===== src/rtl/dmem_arbiter.sv =====
// Two-port arbiter sharing the single-ported dmem between the processor (p_*) and debug (d_*) ports.
// Build option DMEM_ARB_RR_EN: round-robin tie-break with a burst limit on both ports; default is fixed processor priority.
module dmem_arbiter #(
  parameter int ADDR_W    = 12,
  parameter int DATA_W    = 32,
  parameter int RD_LAT    = 1,
  parameter int MAX_BURST = 4
) (
  input  logic              clock,
  input  logic              reset,

  input  logic              p_req,
  input  logic [ADDR_W-1:0] p_addr,
  input  logic [DATA_W-1:0] p_wdata,
  input  logic              p_wren,
  output logic              p_gnt,
  output logic              p_rvalid,
  output logic [DATA_W-1:0] p_rdata,

  input  logic              d_req,
  input  logic [ADDR_W-1:0] d_addr,
  input  logic [DATA_W-1:0] d_wdata,
  input  logic              d_wren,
  output logic              d_gnt,
  output logic              d_rvalid,
  output logic [DATA_W-1:0] d_rdata,

  output logic [ADDR_W-1:0] address_dmem,
  output logic [DATA_W-1:0] data,
  output logic              wren,
  input  logic [DATA_W-1:0] q_dmem
);

  typedef enum logic [1:0] {
    OWNER_NONE,
    OWNER_P,
    OWNER_D
  } owner_e;

  // port: 0 = processor, 1 = debug
  typedef struct packed {
    logic valid;
    logic port;
  } tag_t;

  localparam logic PORT_P = 1'b0;
  localparam logic PORT_D = 1'b1;

  if (RD_LAT < 1 || RD_LAT > 2) begin : g_bad_rd_lat
    $error("dmem_arbiter: RD_LAT must be 1 or 2");
  end
  if (MAX_BURST < 1 || MAX_BURST > 15) begin : g_bad_max_burst
    $error("dmem_arbiter: MAX_BURST must be in 1..15");
  end

  owner_e            owner_q, owner_d;
  logic [3:0]        burst_q, burst_d;
  logic              last_q, last_d;
  logic [ADDR_W-1:0] addr_q;
  logic [DATA_W-1:0] wdata_q;
  logic [DATA_W-1:0] p_rdata_q, d_rdata_q;
  tag_t              tag_q [RD_LAT];

  logic              p_win, d_win, any_gnt;
  logic [ADDR_W-1:0] sel_addr;
  logic [DATA_W-1:0] sel_wdata;
  logic              sel_wren;
  tag_t              tag_in, tag_out;

  // Grant decision: combinational from requests and registered ownership state.
  always_comb begin : arbitrate
    // NOTE: every variable gets a default before any branch so no latch is inferred.
    p_win = 1'b0;
    d_win = 1'b0;
`ifdef DMEM_ARB_RR_EN
    if (p_req && d_req) begin
      unique case (owner_q)
        OWNER_P: begin
          d_win = (burst_q >= 4'(MAX_BURST));
          p_win = !d_win;
        end
        OWNER_D: begin
          p_win = (burst_q >= 4'(MAX_BURST));
          d_win = !p_win;
        end
        default: begin
          p_win = (last_q == PORT_D);
          d_win = !p_win;
        end
      endcase
    end else begin
      p_win = p_req;
      d_win = d_req;
    end
`else
    // Processor wins every tie, so it preempts a debug burst immediately.
    p_win = p_req;
    d_win = d_req && !p_req;
`endif
    if (!reset) begin
      p_win = 1'b0;
      d_win = 1'b0;
    end
  end

  assign p_gnt   = p_win;
  assign d_gnt   = d_win;
  assign any_gnt = p_win || d_win;

  assign sel_addr  = d_win ? d_addr  : p_addr;
  assign sel_wdata = d_win ? d_wdata : p_wdata;
  assign sel_wren  = d_win ? d_wren  : p_wren;

  // Address and data hold their last driven value while nobody is granted.
  assign address_dmem = any_gnt ? sel_addr  : addr_q;
  assign data         = any_gnt ? sel_wdata : wdata_q;
  assign wren         = any_gnt && sel_wren;

  always_comb begin : next_state
    owner_d = OWNER_NONE;
    burst_d = '0;
    last_d  = last_q;
    if (any_gnt) begin
      owner_d = d_win ? OWNER_D : OWNER_P;
      last_d  = d_win;
      if (owner_d != owner_q) begin
        burst_d = 4'd1;
      end else if (burst_q != 4'hF) begin
        burst_d = burst_q + 4'd1;
      end else begin
        burst_d = burst_q;
      end
    end
  end

  always_comb begin : tag_push
    tag_in.valid = any_gnt && !sel_wren;
    tag_in.port  = d_win;
  end

  // NOTE: sequential state uses non-blocking assignments so every register samples pre-edge values.
  always_ff @(posedge clock or negedge reset) begin
    if (!reset) begin
      owner_q <= OWNER_NONE;
      burst_q <= '0;
      last_q  <= PORT_D;
    end else begin
      owner_q <= owner_d;
      burst_q <= burst_d;
      last_q  <= last_d;
    end
  end

  always_ff @(posedge clock or negedge reset) begin
    if (!reset) begin
      addr_q  <= '0;
      wdata_q <= '0;
    end else if (any_gnt) begin
      addr_q  <= sel_addr;
      wdata_q <= sel_wdata;
    end
  end

  // NOTE: the tag pipe is reset (unlike a data store) because a stale valid bit would fire a bogus rvalid.
  always_ff @(posedge clock or negedge reset) begin
    if (!reset) begin
      for (int i = 0; i < RD_LAT; i++) begin
        tag_q[i] <= '0;
      end
    end else begin
      tag_q[0] <= tag_in;
      for (int i = 1; i < RD_LAT; i++) begin
        tag_q[i] <= tag_q[i-1];
      end
    end
  end

  assign tag_out  = tag_q[RD_LAT-1];
  assign p_rvalid = tag_out.valid && (tag_out.port == PORT_P);
  assign d_rvalid = tag_out.valid && (tag_out.port == PORT_D);

  // Returned data passes straight through in the rvalid cycle, then is held.
  assign p_rdata = p_rvalid ? q_dmem : p_rdata_q;
  assign d_rdata = d_rvalid ? q_dmem : d_rdata_q;

  always_ff @(posedge clock or negedge reset) begin
    if (!reset) begin
      p_rdata_q <= '0;
      d_rdata_q <= '0;
    end else begin
      if (p_rvalid) p_rdata_q <= q_dmem;
      if (d_rvalid) d_rdata_q <= q_dmem;
    end
  end

endmodule


===== config.mk =====
export PLATFORM = ihp-sg13g2
export DESIGN_NAME = dmem_arbiter
export DESIGN_NICKNAME = d
export VERILOG_FILES = /design/src/rtl/dmem_arbiter.sv
export SDC_FILE = /design/constraint.sdc
export NUM_CORES = 1
export LEC_CHECK = 0
export BUFFER_PORTS_ARGS = -buffer_cell sg13g2_buf_1
export CAP_MARGIN = 20
export CORE_UTILIZATION = 50
export DETAILED_ROUTE_END_ITERATION = 10
export PLACE_DENSITY = 0.91
export SLEW_MARGIN = 15
export SYNTH_ARGS = -nofsm -noshare
export SYNTH_HDL_FRONTEND = slang
export SYNTH_SLANG_ARGS = --single-unit

===== constraint.sdc =====
create_clock -name clock -period 1.8 [get_ports clock]
set_input_delay 0.18 -clock clock [delete_from_list [all_inputs] [get_ports clock]]
set_output_delay 0.18 -clock clock [all_outputs]
set_load 0.05 [all_outputs]

Word level (Yosys, flattened, before mapping)
Index checks and enable logic that the tools add are counted.

word-level totals
  register bits after elaboration = 110
  bits of input ports = 126
  output and inout bits = 113

operators by class
  muxes and demuxes = 9
  bitwise operators = 1
  reduce and logical (&&, ||, !) cells = 8

operators with widths
  operator            count
  32-bit two-way mux  4
  12-bit two-way mux  2
  1-bit logical AND   5
  1-bit two-way mux   3
  1-bit logical NOT   2
  1-bit logical OR    1
  1-bit NOT           1

Longest topological paths before layout
Gate-level depths: netlist of the first run.

  depth after elaboration = 6
  gate-level depth with buffers = 5

Worst setup path after synthesis of the first run
No wires, ideal clock.

  kind = in2reg
  start = in reset
  end = reg addr_q[10]
  data arrival time = 890 ps
  required time = 1534 ps
  slack = 644 ps
  stages on the path = 5
  cells stage by stage = and2_1 buf_8 buf_8 a22oi_1 nand3_1

on the way
  cells in the longest elaborated chain, start to end = 3

ends and longest elaborated chain
  item                  RTL line  RTL
  from (decl)           10        input logic reset,
  1-bit two-way mux     100       if (!reset) begin
  net p_gnt             16        output logic p_gnt,
  1-bit logical OR      108       assign any_gnt = p_win || d_win;
  12-bit two-way mux    -
  net address_dmem[10]  28        output logic [ADDR_W-1:0] address_dmem,
  to (signal assigned)  159       addr_q <= sel_addr;
  to (decl)             59        logic [ADDR_W-1:0] addr_q;

The timed path passes the listed nets, and every way through them passes these cells.

Worst setup path after layout of the first run
  start = reg tag_q, in the netlist tag_out[0]
  end = out d_rdata[20]

on the way
  cells in the longest elaborated chain, start to end = 2

ends and longest elaborated chain
  item                               RTL line  RTL
  from (decl)                        62        tag_t tag_q [RD_LAT];
  from (signal, indexed assignment)  173       tag_q[i] <= tag_q[i-1];
  1-bit logical AND                  180       assign d_rvalid = tag_out.valid && (tag_out.port == PORT_D);
  32-bit two-way mux                 -
  to (decl)                          26        output logic [DATA_W-1:0] d_rdata,

Every way passes these cells.

==> impl_metrics.xml, run 1 <==
<?xml version="1.0" encoding="UTF-8"?>
<metrics>
  <group name="run_status">
    <metric name="status" unit="">complete, but fails checks</metric>
    <metric name="failing_checks" unit="">max-fanout violations</metric>
  </group>
  <group name="routing">
    <metric name="vias" unit="">4226</metric>
    <metric name="wl_per_cell" unit="um">31.0</metric>
    <metric name="vias_per_cell" unit="">6.10</metric>
    <metric name="route.final.wire_length" unit="um">21500</metric>
    <metric name="postRouteAntennaNets" unit="">0</metric>
    <metric name="detailedRoute.firstIterationViolations" unit="">215</metric>
    <metric name="detail_route.drc_violations" unit="">0</metric>
    <metric name="drt_pass1_iterations" unit="">4</metric>
  </group>
  <group name="layout">
    <metric name="layout.cells.most_common_list" unit="">258 x sg13g2_buf_1, 110 x sg13g2_dfrbpq_1, 88 x sg13g2_nand3_1, 64 x sg13g2_mux2_1, 58 x sg13g2_buf_8</metric>
    <metric name="n_fill_cell" unit="">799</metric>
    <metric name="post_route_cells_drive_above_1_share" unit="">0.102</metric>
    <metric name="finish.net_count" unit="">819</metric>
    <metric name="final_cell_count_no_fill" unit="">693</metric>
    <metric name="fin_util" unit="">0.659</metric>
    <metric name="n_antenna_cell" unit="">0</metric>
    <metric name="area.growth.synth_to_final" unit="%">28.6</metric>
    <metric name="mostFrequentLayoutCell" unit="">sg13g2_buf_1</metric>
  </group>
  <group name="global_route">
    <metric name="globalRoute.totalOverflow" unit="">0</metric>
    <metric name="first_pass_grt_wire_length" unit="um">32600</metric>
    <metric name="grt_max_degree" unit="">17</metric>
    <metric name="globalRouteTotalUtil" unit="">0.0994</metric>
    <metric name="grt_antenna_before_repair" unit="">0</metric>
    <metric name="via_count_of_the_first_global_routing_pass" unit="">4517</metric>
  </group>
  <group name="critical_path">
    <metric name="crit_path_max_fanout" unit="">8</metric>
    <metric name="worstPathArrival" unit="ns">1.50</metric>
    <metric name="worst_setup_path_start_kind" unit="">flop</metric>
    <metric name="cp-end-kind" unit="">output pin</metric>
    <metric name="worstSetupPathType" unit="">flop to output pin</metric>
    <metric name="worst_ep_required_time" unit="ns">1.62</metric>
  </group>
  <group name="synth">
    <metric name="synth-simple-area-share" unit="">0.143</metric>
    <metric name="post_synthesis_net_count" unit="">523</metric>
    <metric name="post_synth_instance_area" unit="mm^2">0.00911</metric>
    <metric name="seq_area_frac_synth" unit="">0.592</metric>
    <metric name="synth-compound-area-share" unit="">0.0548</metric>
    <metric name="postSynthAreaPerCell" unit="um^2">22.9</metric>
    <metric name="synth-seq-cells" unit="">110</metric>
    <metric name="synth_xor_area_frac" unit="">0</metric>
    <metric name="post_synth_mux_area_share" unit="">0.128</metric>
    <metric name="yosys_warnings" unit="">1</metric>
    <metric name="largest_family_of_logic_cells_by_synthesized_area" unit="">simple AND/OR/NAND/NOR gates</metric>
    <metric name="synth_cell_type_count" unit="">17</metric>
    <metric name="syn-instance-count" unit="">397</metric>
  </group>
  <group name="clocking">
    <metric name="cts_sinks" unit="">110</metric>
    <metric name="tritoncts.num_buffers" unit="">17</metric>
    <metric name="cts-root-buf" unit="">sg13g2_buf_4</metric>
    <metric name="worst_setup_hold_path_clk_slew" unit="ns">0.04</metric>
    <metric name="post_cts.repair.setup_buffers" unit="">0</metric>
    <metric name="clk_latency" unit="ns">0.33</metric>
    <metric name="cts_htree_levels" unit="">4</metric>
    <metric name="tritoncts_clock_tree" unit="">done</metric>
    <metric name="cts.path.max_buffers" unit="">2</metric>
  </group>
  <group name="timing">
    <metric name="max_fanout_violation_count" unit="">1</metric>
    <metric name="fin_crit" unit="ns">1.68</metric>
    <metric name="setup_total_negative_slack" unit="ns">0</metric>
    <metric name="post-route-period-util" unit="">0.934</metric>
    <metric name="clock.fmax" unit="GHz">0.595</metric>
    <metric name="rsz_0062_raised_after_global_routing" unit="">false</metric>
    <metric name="timing.final.hold_violations" unit="">0</metric>
    <metric name="setup-violations-final" unit="">0</metric>
    <metric name="timing_max_transition_violations_final" unit="">0</metric>
    <metric name="slew-limit-headroom" unit="">0.904</metric>
    <metric name="clock_skew" unit="ns">0.00337</metric>
    <metric name="worst_pin_slew" unit="ns">0.242</metric>
  </group>
  <group name="die">
    <metric name="core-area" unit="mm^2">0.0178</metric>
    <metric name="die_area" unit="mm^2">0.0289</metric>
    <metric name="start_util" unit="">0.512</metric>
    <metric name="std_cell_rows" unit="">35</metric>
    <metric name="num_tap_cells" unit="">0</metric>
    <metric name="io-pin-count" unit="">239</metric>
    <metric name="y_dimension_of_the_die" unit="um">170</metric>
    <metric name="x_dimension_of_the_die" unit="um">170</metric>
  </group>
  <group name="place">
    <metric name="post-place-cells" unit="">674</metric>
    <metric name="port_buffers" unit="">238</metric>
    <metric name="finalWeightedCongestion" unit="">0.621</metric>
    <metric name="detailedPlacementHpwl" unit="um">18100</metric>
  </group>
  <group name="pwr">
    <metric name="power_density" unit="mW/mm^2">607</metric>
    <metric name="vdd_ir_drop_max" unit="mV">12.1</metric>
    <metric name="lkg_pwr" unit="nW">480</metric>
  </group>
  <group name="min_path">
    <metric name="hold_path_class" unit="">primary input to flop</metric>
  </group>
  <group name="run">
    <metric name="cap_viol_max_count" unit="">0</metric>
  </group>
</metrics>
per-layer routing:
| layer | wire, um | part of all wire | up-vias | global-route usage |
|---|---|---|---|---|
| Metal1 | - | - | 2124 | - |
| Metal2 | 10900 | 0.51 | 2003 | 0.241 |
| Metal3 | 10100 | 0.47 | 97 | 0.163 |
| Metal4 | 467 | 0.022 | 2 | 0.00206 |
| Metal5 | 2 | 0.000093 | - | 0 |
critical path, stage by stage (launching register included):
cell             delay, ns
sg13g2_dfrbpq_1       0.20
sg13g2_nand2_2        0.17
sg13g2_buf_1          0.17
sg13g2_buf_1          0.21
sg13g2_mux2_1         0.21
sg13g2_buf_1          0.22
cell usage after synthesis:
library cell,instances,area [um^2]
sg13g2_and2_1,1,9.07
sg13g2_inv_1,2,10.9
sg13g2_a22oi_1,46,499
sg13g2_nand2b_1,44,399
sg13g2_nand2_1,1,7.26
sg13g2_dfrbpq_1,110,5390
sg13g2_nand3_1,88,798
sg13g2_buf_8,21,495
sg13g2_buf_2,3,27.2
sg13g2_mux2_1,64,1160
sg13g2_buf_4,2,29.0
sg13g2_nor2b_2,2,25.4
sg13g2_nand2_2,1,10.9
sg13g2_buf_16,4,181
sg13g2_buf_1,2,14.5
sg13g2_nor2b_1,3,27.2
sg13g2_nor2_1,3,21.8
flip-flops by register name, indices dropped and copies added (netlist names):
name,cells
p_rdata_q,32
wdata_q,32
tag_out,2
addr_q,12
d_rdata_q,32
power breakdown:
part | total, mW | internal (mW) | switching, mW
Clock | 1.23 | 0.674 | 0.560
Combinational | 1.91 | 0.652 | 1.26
Sequential | 3.97 | 3.86 | 0.107
per-stage QoR:
step	cell area, um^2	hold WS, ns	power, mW	setup WS, ns
after CTS	11700	0.0460	7.15	0.0717
after detailed placement	11300	0.310	5.91	0.356
after global routing	11700	0.0349	7.35	0.00134
after global placement	11300	0.309	5.85	0.438
final	11700	0.0623	7.11	0.118
after floorplan	9110	0.277	5.21	0.644
cells by family after synthesis:
family / after synthesis
flip-flops: 110
multiplexers: 64
AO/OA/AOI/OAI: 46
buffers and inverters: 34
AND/OR/NAND/NOR: 143
cell type report:
type,count,area [um^2],share of cell area
flip-flops and latches,110,5390,0.460
multi-input cells,253,2960,0.253
inverters,2,10.9,0.000929
clock inverters,2,10.9,0.000929
repair buffers,309,2950,0.252
clock buffers,17,392,0.0335
path summary, 6_finish.rpt:
path / startpoint / endpoint / slack [ns] / cells after the start
setup / recovery: tag_out[0] / d_rdata[20] / 0.12 / 5
hold / removal: q_dmem[27] / d_rdata_q[27] / 0.06 / 2
setup reg to reg: tag_out[0] / d_rdata_q[20] / 0.72 / 4
hold reg to reg: p_rdata_q[29] / p_rdata_q[29] / 0.32 / 1
max in group asynchronous: reset / p_rdata_q[23] / 0.74 / 6
min in group asynchronous: reset / addr_q[11] / 0.30 / 2
repair_timing:
action / 4_1_cts / 5_1_grt
endpoints found under the setup margin: 0 / 2
endpoints found under the hold margin: 0 / 0
hold buffers: 0 / 0
resized for setup: 0 / 2
Note: power is estimated with default switching activity, not from simulation.
==> run 2, diff against run 1 <==
- CORE_UTILIZATION: 50 -> 24
- PLACE_DENSITY: 0.91 -> 0.52
==> impl_metrics.xml, run 2 (synthesis gave the netlist of run 1 again) <==
<?xml version="1.0" encoding="UTF-8"?>
<metrics>
  <group name="run_status">
    <metric name="status" unit="">complete, but fails checks</metric>
    <metric name="failing_checks" unit="">max-fanout violations</metric>
  </group>
  <group name="pwr">
    <metric name="combPwrFrac" unit="">0.240</metric>
    <metric name="netSwitchingFraction" unit="">0.261</metric>
    <metric name="power_report.internal_total" unit="mW">5.85</metric>
    <metric name="totalPowerFinal" unit="mW">7.91</metric>
    <metric name="lkg_pwr" unit="nW">1680</metric>
    <metric name="power_frac_clock" unit="">0.260</metric>
    <metric name="power.share.sequential" unit="">0.500</metric>
    <metric name="power_density" unit="mW/mm^2">655</metric>
    <metric name="vdd_ir_drop_max" unit="mV">5.11</metric>
    <metric name="p_switching" unit="mW">2.06</metric>
  </group>
  <group name="place">
    <metric name="placed_cell_area" unit="mm^2">0.0113</metric>
    <metric name="detailedPlacementHpwl" unit="um">18900</metric>
    <metric name="finalWeightedCongestion" unit="">0.574</metric>
    <metric name="port_buffers" unit="">238</metric>
    <metric name="post-place-cells" unit="">672</metric>
  </group>
  <group name="critical_path">
    <metric name="worstSetupPathType" unit="">flop to output pin</metric>
    <metric name="cp-end-kind" unit="">output pin</metric>
    <metric name="worstPathArrival" unit="ns">1.39</metric>
    <metric name="crit_path_max_fanout" unit="">8</metric>
    <metric name="worst_setup_path_start_kind" unit="">flop</metric>
    <metric name="worst_ep_required_time" unit="ns">1.62</metric>
  </group>
  <group name="routing">
    <metric name="detail_route.drc_violations" unit="">0</metric>
    <metric name="detailedRoute.firstIterationViolations" unit="">117</metric>
    <metric name="drt_pass1_iterations" unit="">4</metric>
    <metric name="vias_per_cell" unit="">5.81</metric>
    <metric name="vias" unit="">4013</metric>
    <metric name="wl_metal3" unit="um">12000</metric>
    <metric name="postRouteAntennaNets" unit="">0</metric>
    <metric name="wl_per_cell" unit="um">33.4</metric>
    <metric name="wirelength_metal2" unit="um">10900</metric>
    <metric name="route.final.wire_length" unit="um">23100</metric>
    <metric name="wl_metal4" unit="um">82</metric>
  </group>
  <group name="layout">
    <metric name="finish.net_count" unit="">817</metric>
    <metric name="final_cell_count_no_fill" unit="">691</metric>
    <metric name="area.growth.synth_to_final" unit="%">32.6</metric>
    <metric name="layout.cells.most_common_list" unit="">259 x sg13g2_buf_1, 110 x sg13g2_dfrbpq_1, 88 x sg13g2_nand3_1, 64 x sg13g2_mux2_1, 46 x sg13g2_a22oi_1</metric>
    <metric name="post_route_cells_drive_above_1_share" unit="">0.0984</metric>
    <metric name="reg.largest.list" unit="">d_rdata_q x32, p_rdata_q x32, wdata_q x32</metric>
    <metric name="final_cell_area" unit="mm^2">0.0121</metric>
    <metric name="n_antenna_cell" unit="">0</metric>
    <metric name="mostFrequentLayoutCell" unit="">sg13g2_buf_1</metric>
  </group>
  <group name="clocking">
    <metric name="worst_setup_hold_path_clk_slew" unit="ns">0.03</metric>
    <metric name="cts.path.max_buffers" unit="">2</metric>
    <metric name="cts_sinks" unit="">110</metric>
    <metric name="tritoncts.num_buffers" unit="">17</metric>
    <metric name="tritoncts_clock_tree" unit="">done</metric>
    <metric name="post_cts.repair.setup_buffers" unit="">0</metric>
    <metric name="clk_latency" unit="ns">0.30</metric>
    <metric name="cts_htree_levels" unit="">4</metric>
    <metric name="cts-root-buf" unit="">sg13g2_buf_8</metric>
    <metric name="postCtsHoldBufs" unit="">0</metric>
    <metric name="ctsResizeCount" unit="">0</metric>
  </group>
  <group name="timing">
    <metric name="max_fanout_violation_count" unit="">1</metric>
    <metric name="clock_skew" unit="ns">0.0139</metric>
    <metric name="clock.fmax" unit="GHz">0.635</metric>
    <metric name="timing.final.hold_violations" unit="">0</metric>
    <metric name="slew-limit-headroom" unit="">0.888</metric>
    <metric name="rsz_0062_raised_after_global_routing" unit="">false</metric>
    <metric name="setup-violations-final" unit="">0</metric>
    <metric name="setup_total_negative_slack" unit="ns">0</metric>
    <metric name="fin_crit" unit="ns">1.57</metric>
    <metric name="timing_max_transition_violations_final" unit="">0</metric>
    <metric name="post-route-period-util" unit="">0.875</metric>
    <metric name="worst_pin_slew" unit="ns">0.281</metric>
  </group>
  <group name="die">
    <metric name="die_area" unit="mm^2">0.0528</metric>
    <metric name="io-pin-count" unit="">239</metric>
    <metric name="x_dimension_of_the_die" unit="um">230</metric>
    <metric name="y_dimension_of_the_die" unit="um">230</metric>
    <metric name="core-area" unit="mm^2">0.0375</metric>
    <metric name="std_cell_rows" unit="">51</metric>
    <metric name="num_tap_cells" unit="">0</metric>
    <metric name="start_util" unit="">0.243</metric>
  </group>
  <group name="global_route">
    <metric name="globalRouteTotalUtil" unit="">0.0570</metric>
    <metric name="grt_antenna_before_repair" unit="">0</metric>
    <metric name="first_pass_grt_wire_length" unit="um">33300</metric>
    <metric name="globalRoute.totalOverflow" unit="">0</metric>
    <metric name="via_count_of_the_first_global_routing_pass" unit="">4460</metric>
    <metric name="grt_max_degree" unit="">17</metric>
  </group>
  <group name="run">
    <metric name="cap_viol_max_count" unit="">0</metric>
  </group>
  <group name="min_path">
    <metric name="hold_path_class" unit="">primary input to flop</metric>
  </group>
</metrics>
==> run 2: metal layers <==
metal / track usage / part of all wire / vias to the layer above
Metal4: 0 / 0.0036 / 0
Metal3: 0.105 / 0.52 / 24
Metal1: - / - / 2119
Metal5: 0 / 0 / -
Metal2: 0.124 / 0.47 / 1870
==> run 2: per-stage QoR <==
stage	setup slack (ns)	hold WS, ns	utilization
after floorplan	0.644	0.277	-
after global placement	0.364	0.310	0.302
after detailed placement	0.360	0.309	0.302
after CTS	0.161	0.0678	0.322
after global routing	0.119	0.0470	0.322
final	0.225	0.0893	0.322
==> run 2: cell type report <==
class                           instances  area (um^2)
Multi-Input combinational cell        253         2960
Timing Repair Buffer                  307         2960
Clock buffer                           17          749
Fill cell                            2419        25400
Inverter                                2         10.9
Clock inverter                          2         10.9
Sequential cell                       110         5390
==> run 2: final timing paths <==
| path | startpoint | end | slack (ns) | cells after the start |
|---|---|---|---|---|
| worst min register to register | p_rdata_q[16] | p_rdata_q[16] | 0.32 | 1 |
| worst min-delay path | q_dmem[24] | p_rdata_q[24] | 0.09 | 2 |
| max in group asynchronous | reset | p_rdata_q[30] | 0.85 | 5 |
| worst max register to register | tag_out[1] | p_rdata_q[17] | 0.77 | 3 |
| worst max-delay path | tag_out[1] | p_rdata[17] | 0.23 | 4 |
| min in group asynchronous | reset | wdata_q[14] | 0.24 | 2 |
==> run 2: power groups by stage <==
stage          Combinational, mW  Sequential, mW  Clock (mW)
2_1_floorplan               1.25            3.96           0
3_3_place_gp                1.92            3.98           0
3_5_place_dp                1.91            3.99           0
4_1_cts                     1.92            3.96        2.10
5_1_grt                     2.01            3.98        2.19
6_report                    1.90            3.96        2.06
==> run 2: worst max-delay path: stages (launching register included) <==
cell and delay (ns):
sg13g2_dfrbpq_1 0.19, sg13g2_nor2b_2 0.23, sg13g2_buf_1 0.27, sg13g2_mux2_1 0.23
sg13g2_buf_1 0.19
==> run 3, diff against run 2 <==
- BUFFER_PORTS_ARGS: -buffer_cell sg13g2_buf_1 -> not set
- CORE_UTILIZATION: 24 -> 30
- CTS_CLUSTER_DIAMETER: not set -> 60
- DONT_BUFFER_PORTS: not set -> 1
==> impl_metrics.xml, run 3 (synthesis gave the netlist of run 1 again) <==
<?xml version="1.0" encoding="UTF-8"?>
<metrics>
  <group name="layout">
    <metric name="finish.net_count" unit="">590</metric>
    <metric name="regArea" unit="mm^2">0.00539</metric>
    <metric name="n_fill_cell" unit="">1846</metric>
    <metric name="post_route_cells_drive_above_1_share" unit="">0.0905</metric>
    <metric name="reg.largest.list" unit="">d_rdata_q x32, p_rdata_q x32, wdata_q x32</metric>
    <metric name="n_antenna_cell" unit="">0</metric>
    <metric name="mostFrequentLayoutCell" unit="">sg13g2_dfrbpq_1</metric>
    <metric name="multi_input_logic_area" unit="mm^2">0.00296</metric>
    <metric name="layout.cells.most_common_list" unit="">110 x sg13g2_dfrbpq_1, 88 x sg13g2_nand3_1, 64 x sg13g2_mux2_1, 56 x sg13g2_buf_1, 46 x sg13g2_a22oi_1</metric>
    <metric name="area.growth.synth_to_final" unit="%">7.85</metric>
  </group>
  <group name="clocking">
    <metric name="cts.path.max_buffers" unit="">2</metric>
    <metric name="ctsResizeCount" unit="">0</metric>
    <metric name="cts_htree_levels" unit="">4</metric>
    <metric name="cts_sinks" unit="">110</metric>
    <metric name="clk_latency" unit="ns">0.30</metric>
    <metric name="tritoncts.num_buffers" unit="">17</metric>
    <metric name="tritoncts_clock_tree" unit="">done</metric>
    <metric name="worst_setup_hold_path_clk_slew" unit="ns">0.03</metric>
    <metric name="cts-root-buf" unit="">sg13g2_buf_8</metric>
  </group>
  <group name="die">
    <metric name="num_tap_cells" unit="">0</metric>
    <metric name="start_util" unit="">0.308</metric>
    <metric name="core-area" unit="mm^2">0.0296</metric>
    <metric name="y_dimension_of_the_die" unit="um">209</metric>
    <metric name="x_dimension_of_the_die" unit="um">209</metric>
    <metric name="die_area" unit="mm^2">0.0438</metric>
    <metric name="std_cell_rows" unit="">45</metric>
    <metric name="io-pin-count" unit="">239</metric>
  </group>
  <group name="timing">
    <metric name="setup-violations-final" unit="">0</metric>
    <metric name="clock.fmax" unit="GHz">0.645</metric>
    <metric name="post-route-period-util" unit="">0.861</metric>
    <metric name="fin_crit" unit="ns">1.55</metric>
    <metric name="worst_pin_slew" unit="ns">0.453</metric>
    <metric name="setup_total_negative_slack" unit="ns">0</metric>
    <metric name="clock_skew" unit="ns">0.00317</metric>
    <metric name="timing.final.hold_violations" unit="">0</metric>
    <metric name="fin_hold_ws" unit="ns">0.0190</metric>
    <metric name="rsz_0062_raised_after_global_routing" unit="">false</metric>
    <metric name="timing_max_transition_violations_final" unit="">0</metric>
    <metric name="slew-limit-headroom" unit="">0.819</metric>
    <metric name="max_fanout_violation_count" unit="">2</metric>
  </group>
  <group name="place">
    <metric name="port_buffers" unit="">0</metric>
    <metric name="finalWeightedCongestion" unit="">0.605</metric>
    <metric name="detailedPlacementHpwl" unit="um">15400</metric>
  </group>
  <group name="routing">
    <metric name="wl_metal3" unit="um">10000</metric>
    <metric name="vias_per_cell" unit="">7.14</metric>
    <metric name="wl_per_cell" unit="um">42.4</metric>
    <metric name="detailedRoute.firstIterationViolations" unit="">132</metric>
    <metric name="vias" unit="">3315</metric>
    <metric name="wl_metal4" unit="um">193</metric>
    <metric name="postRouteAntennaNets" unit="">0</metric>
    <metric name="detail_route.drc_violations" unit="">0</metric>
    <metric name="drt_pass1_iterations" unit="">4</metric>
    <metric name="route.final.wire_length" unit="um">19700</metric>
    <metric name="wirelength_metal2" unit="um">9480</metric>
  </group>
  <group name="critical_path">
    <metric name="worst_setup_path_start_kind" unit="">flop</metric>
    <metric name="worst_ep_required_time" unit="ns">1.62</metric>
    <metric name="worstSetupPathType" unit="">flop to output pin</metric>
    <metric name="r2r.worst_path.cells" unit="">4</metric>
    <metric name="worstPathArrival" unit="ns">1.37</metric>
    <metric name="crit_path_max_fanout" unit="">8</metric>
    <metric name="cp-end-kind" unit="">output pin</metric>
  </group>
  <group name="pwr">
    <metric name="totalPowerFinal" unit="mW">7.40</metric>
    <metric name="lkg_pwr" unit="nW">1300</metric>
    <metric name="vdd_ir_drop_max" unit="mV">6.65</metric>
    <metric name="power_density" unit="mW/mm^2">753</metric>
  </group>
  <group name="global_route">
    <metric name="grt_max_degree" unit="">203</metric>
    <metric name="globalRouteTotalUtil" unit="">0.0596</metric>
    <metric name="first_pass_grt_wire_length" unit="um">28800</metric>
    <metric name="grt_antenna_before_repair" unit="">0</metric>
    <metric name="globalRoute.totalOverflow" unit="">0</metric>
    <metric name="via_count_of_the_first_global_routing_pass" unit="">3579</metric>
  </group>
  <group name="run_status">
    <metric name="failing_checks" unit="">max-fanout violations</metric>
    <metric name="status" unit="">complete, but fails checks</metric>
  </group>
  <group name="run">
    <metric name="cap_viol_max_count" unit="">0</metric>
  </group>
  <group name="min_path">
    <metric name="hold_path_class" unit="">primary input to async pin</metric>
  </group>
</metrics>
==> run 3: area by class of cell <==
cell class | instances | share of cell area
Clock buffer | 17 | 0.0763
Clock inverter | 2 | 0.00111
Inverter | 2 | 0.00111
Multi-Input combinational cell | 253 | 0.301
Sequential cell | 110 | 0.549
Timing Repair Buffer | 80 | 0.0715
==> run 3: what timing repair did <==
action | CTS | global route
hold buffers | 0 | 2
setup buffers | 0 | 0
endpoints found under the hold margin | 0 | 1
==> run 3: layer usage <==
metal	track usage	share of wire
Metal4	0	0.0098
Metal3	0.108	0.51
Metal2	0.133	0.48
Metal5	0	0
==> run 3: worst paths after layout <==
path	start	to	slack, ns
setup / recovery	tag_out[1]	p_rdata[13]	0.25
hold / removal	reset	wdata_q[5]	0.02
setup reg to reg	tag_out[1]	p_rdata_q[13]	0.55
hold reg to reg	wdata_q[0]	wdata_q[0]	0.34
max in group asynchronous	reset	wdata_q[24]	1.00
min in group clock	p_wdata[24]	wdata_q[24]	0.04
==> run 3: stage by stage <==
stage	util	setup slack, ns	cell area (um^2)	std cells
finish	0.332	0.250	9820	464
global route	0.332	0.129	9820	464
CTS	0.331	0.193	9790	462
detailed placement	0.306	0.382	9030	443
global placement	0.306	0.428	9030	443
floorplan	-	0.644	9110	397
==> run 3: report_power, final <==
part,switching (mW),internal [mW],total (mW)
Clock,0.686,1.33,2.02
Sequential,0.0973,3.87,3.96
Combinational,1.10,0.318,1.42
Total,1.88,5.52,7.40
==> run 3: worst max-delay path: stages (launching register included) <==
cell and delay (ns):
sg13g2_dfrbpq_1 0.19, sg13g2_nor2b_2 0.19, sg13g2_buf_4 0.19, sg13g2_buf_2 0.17
sg13g2_mux2_1 0.33
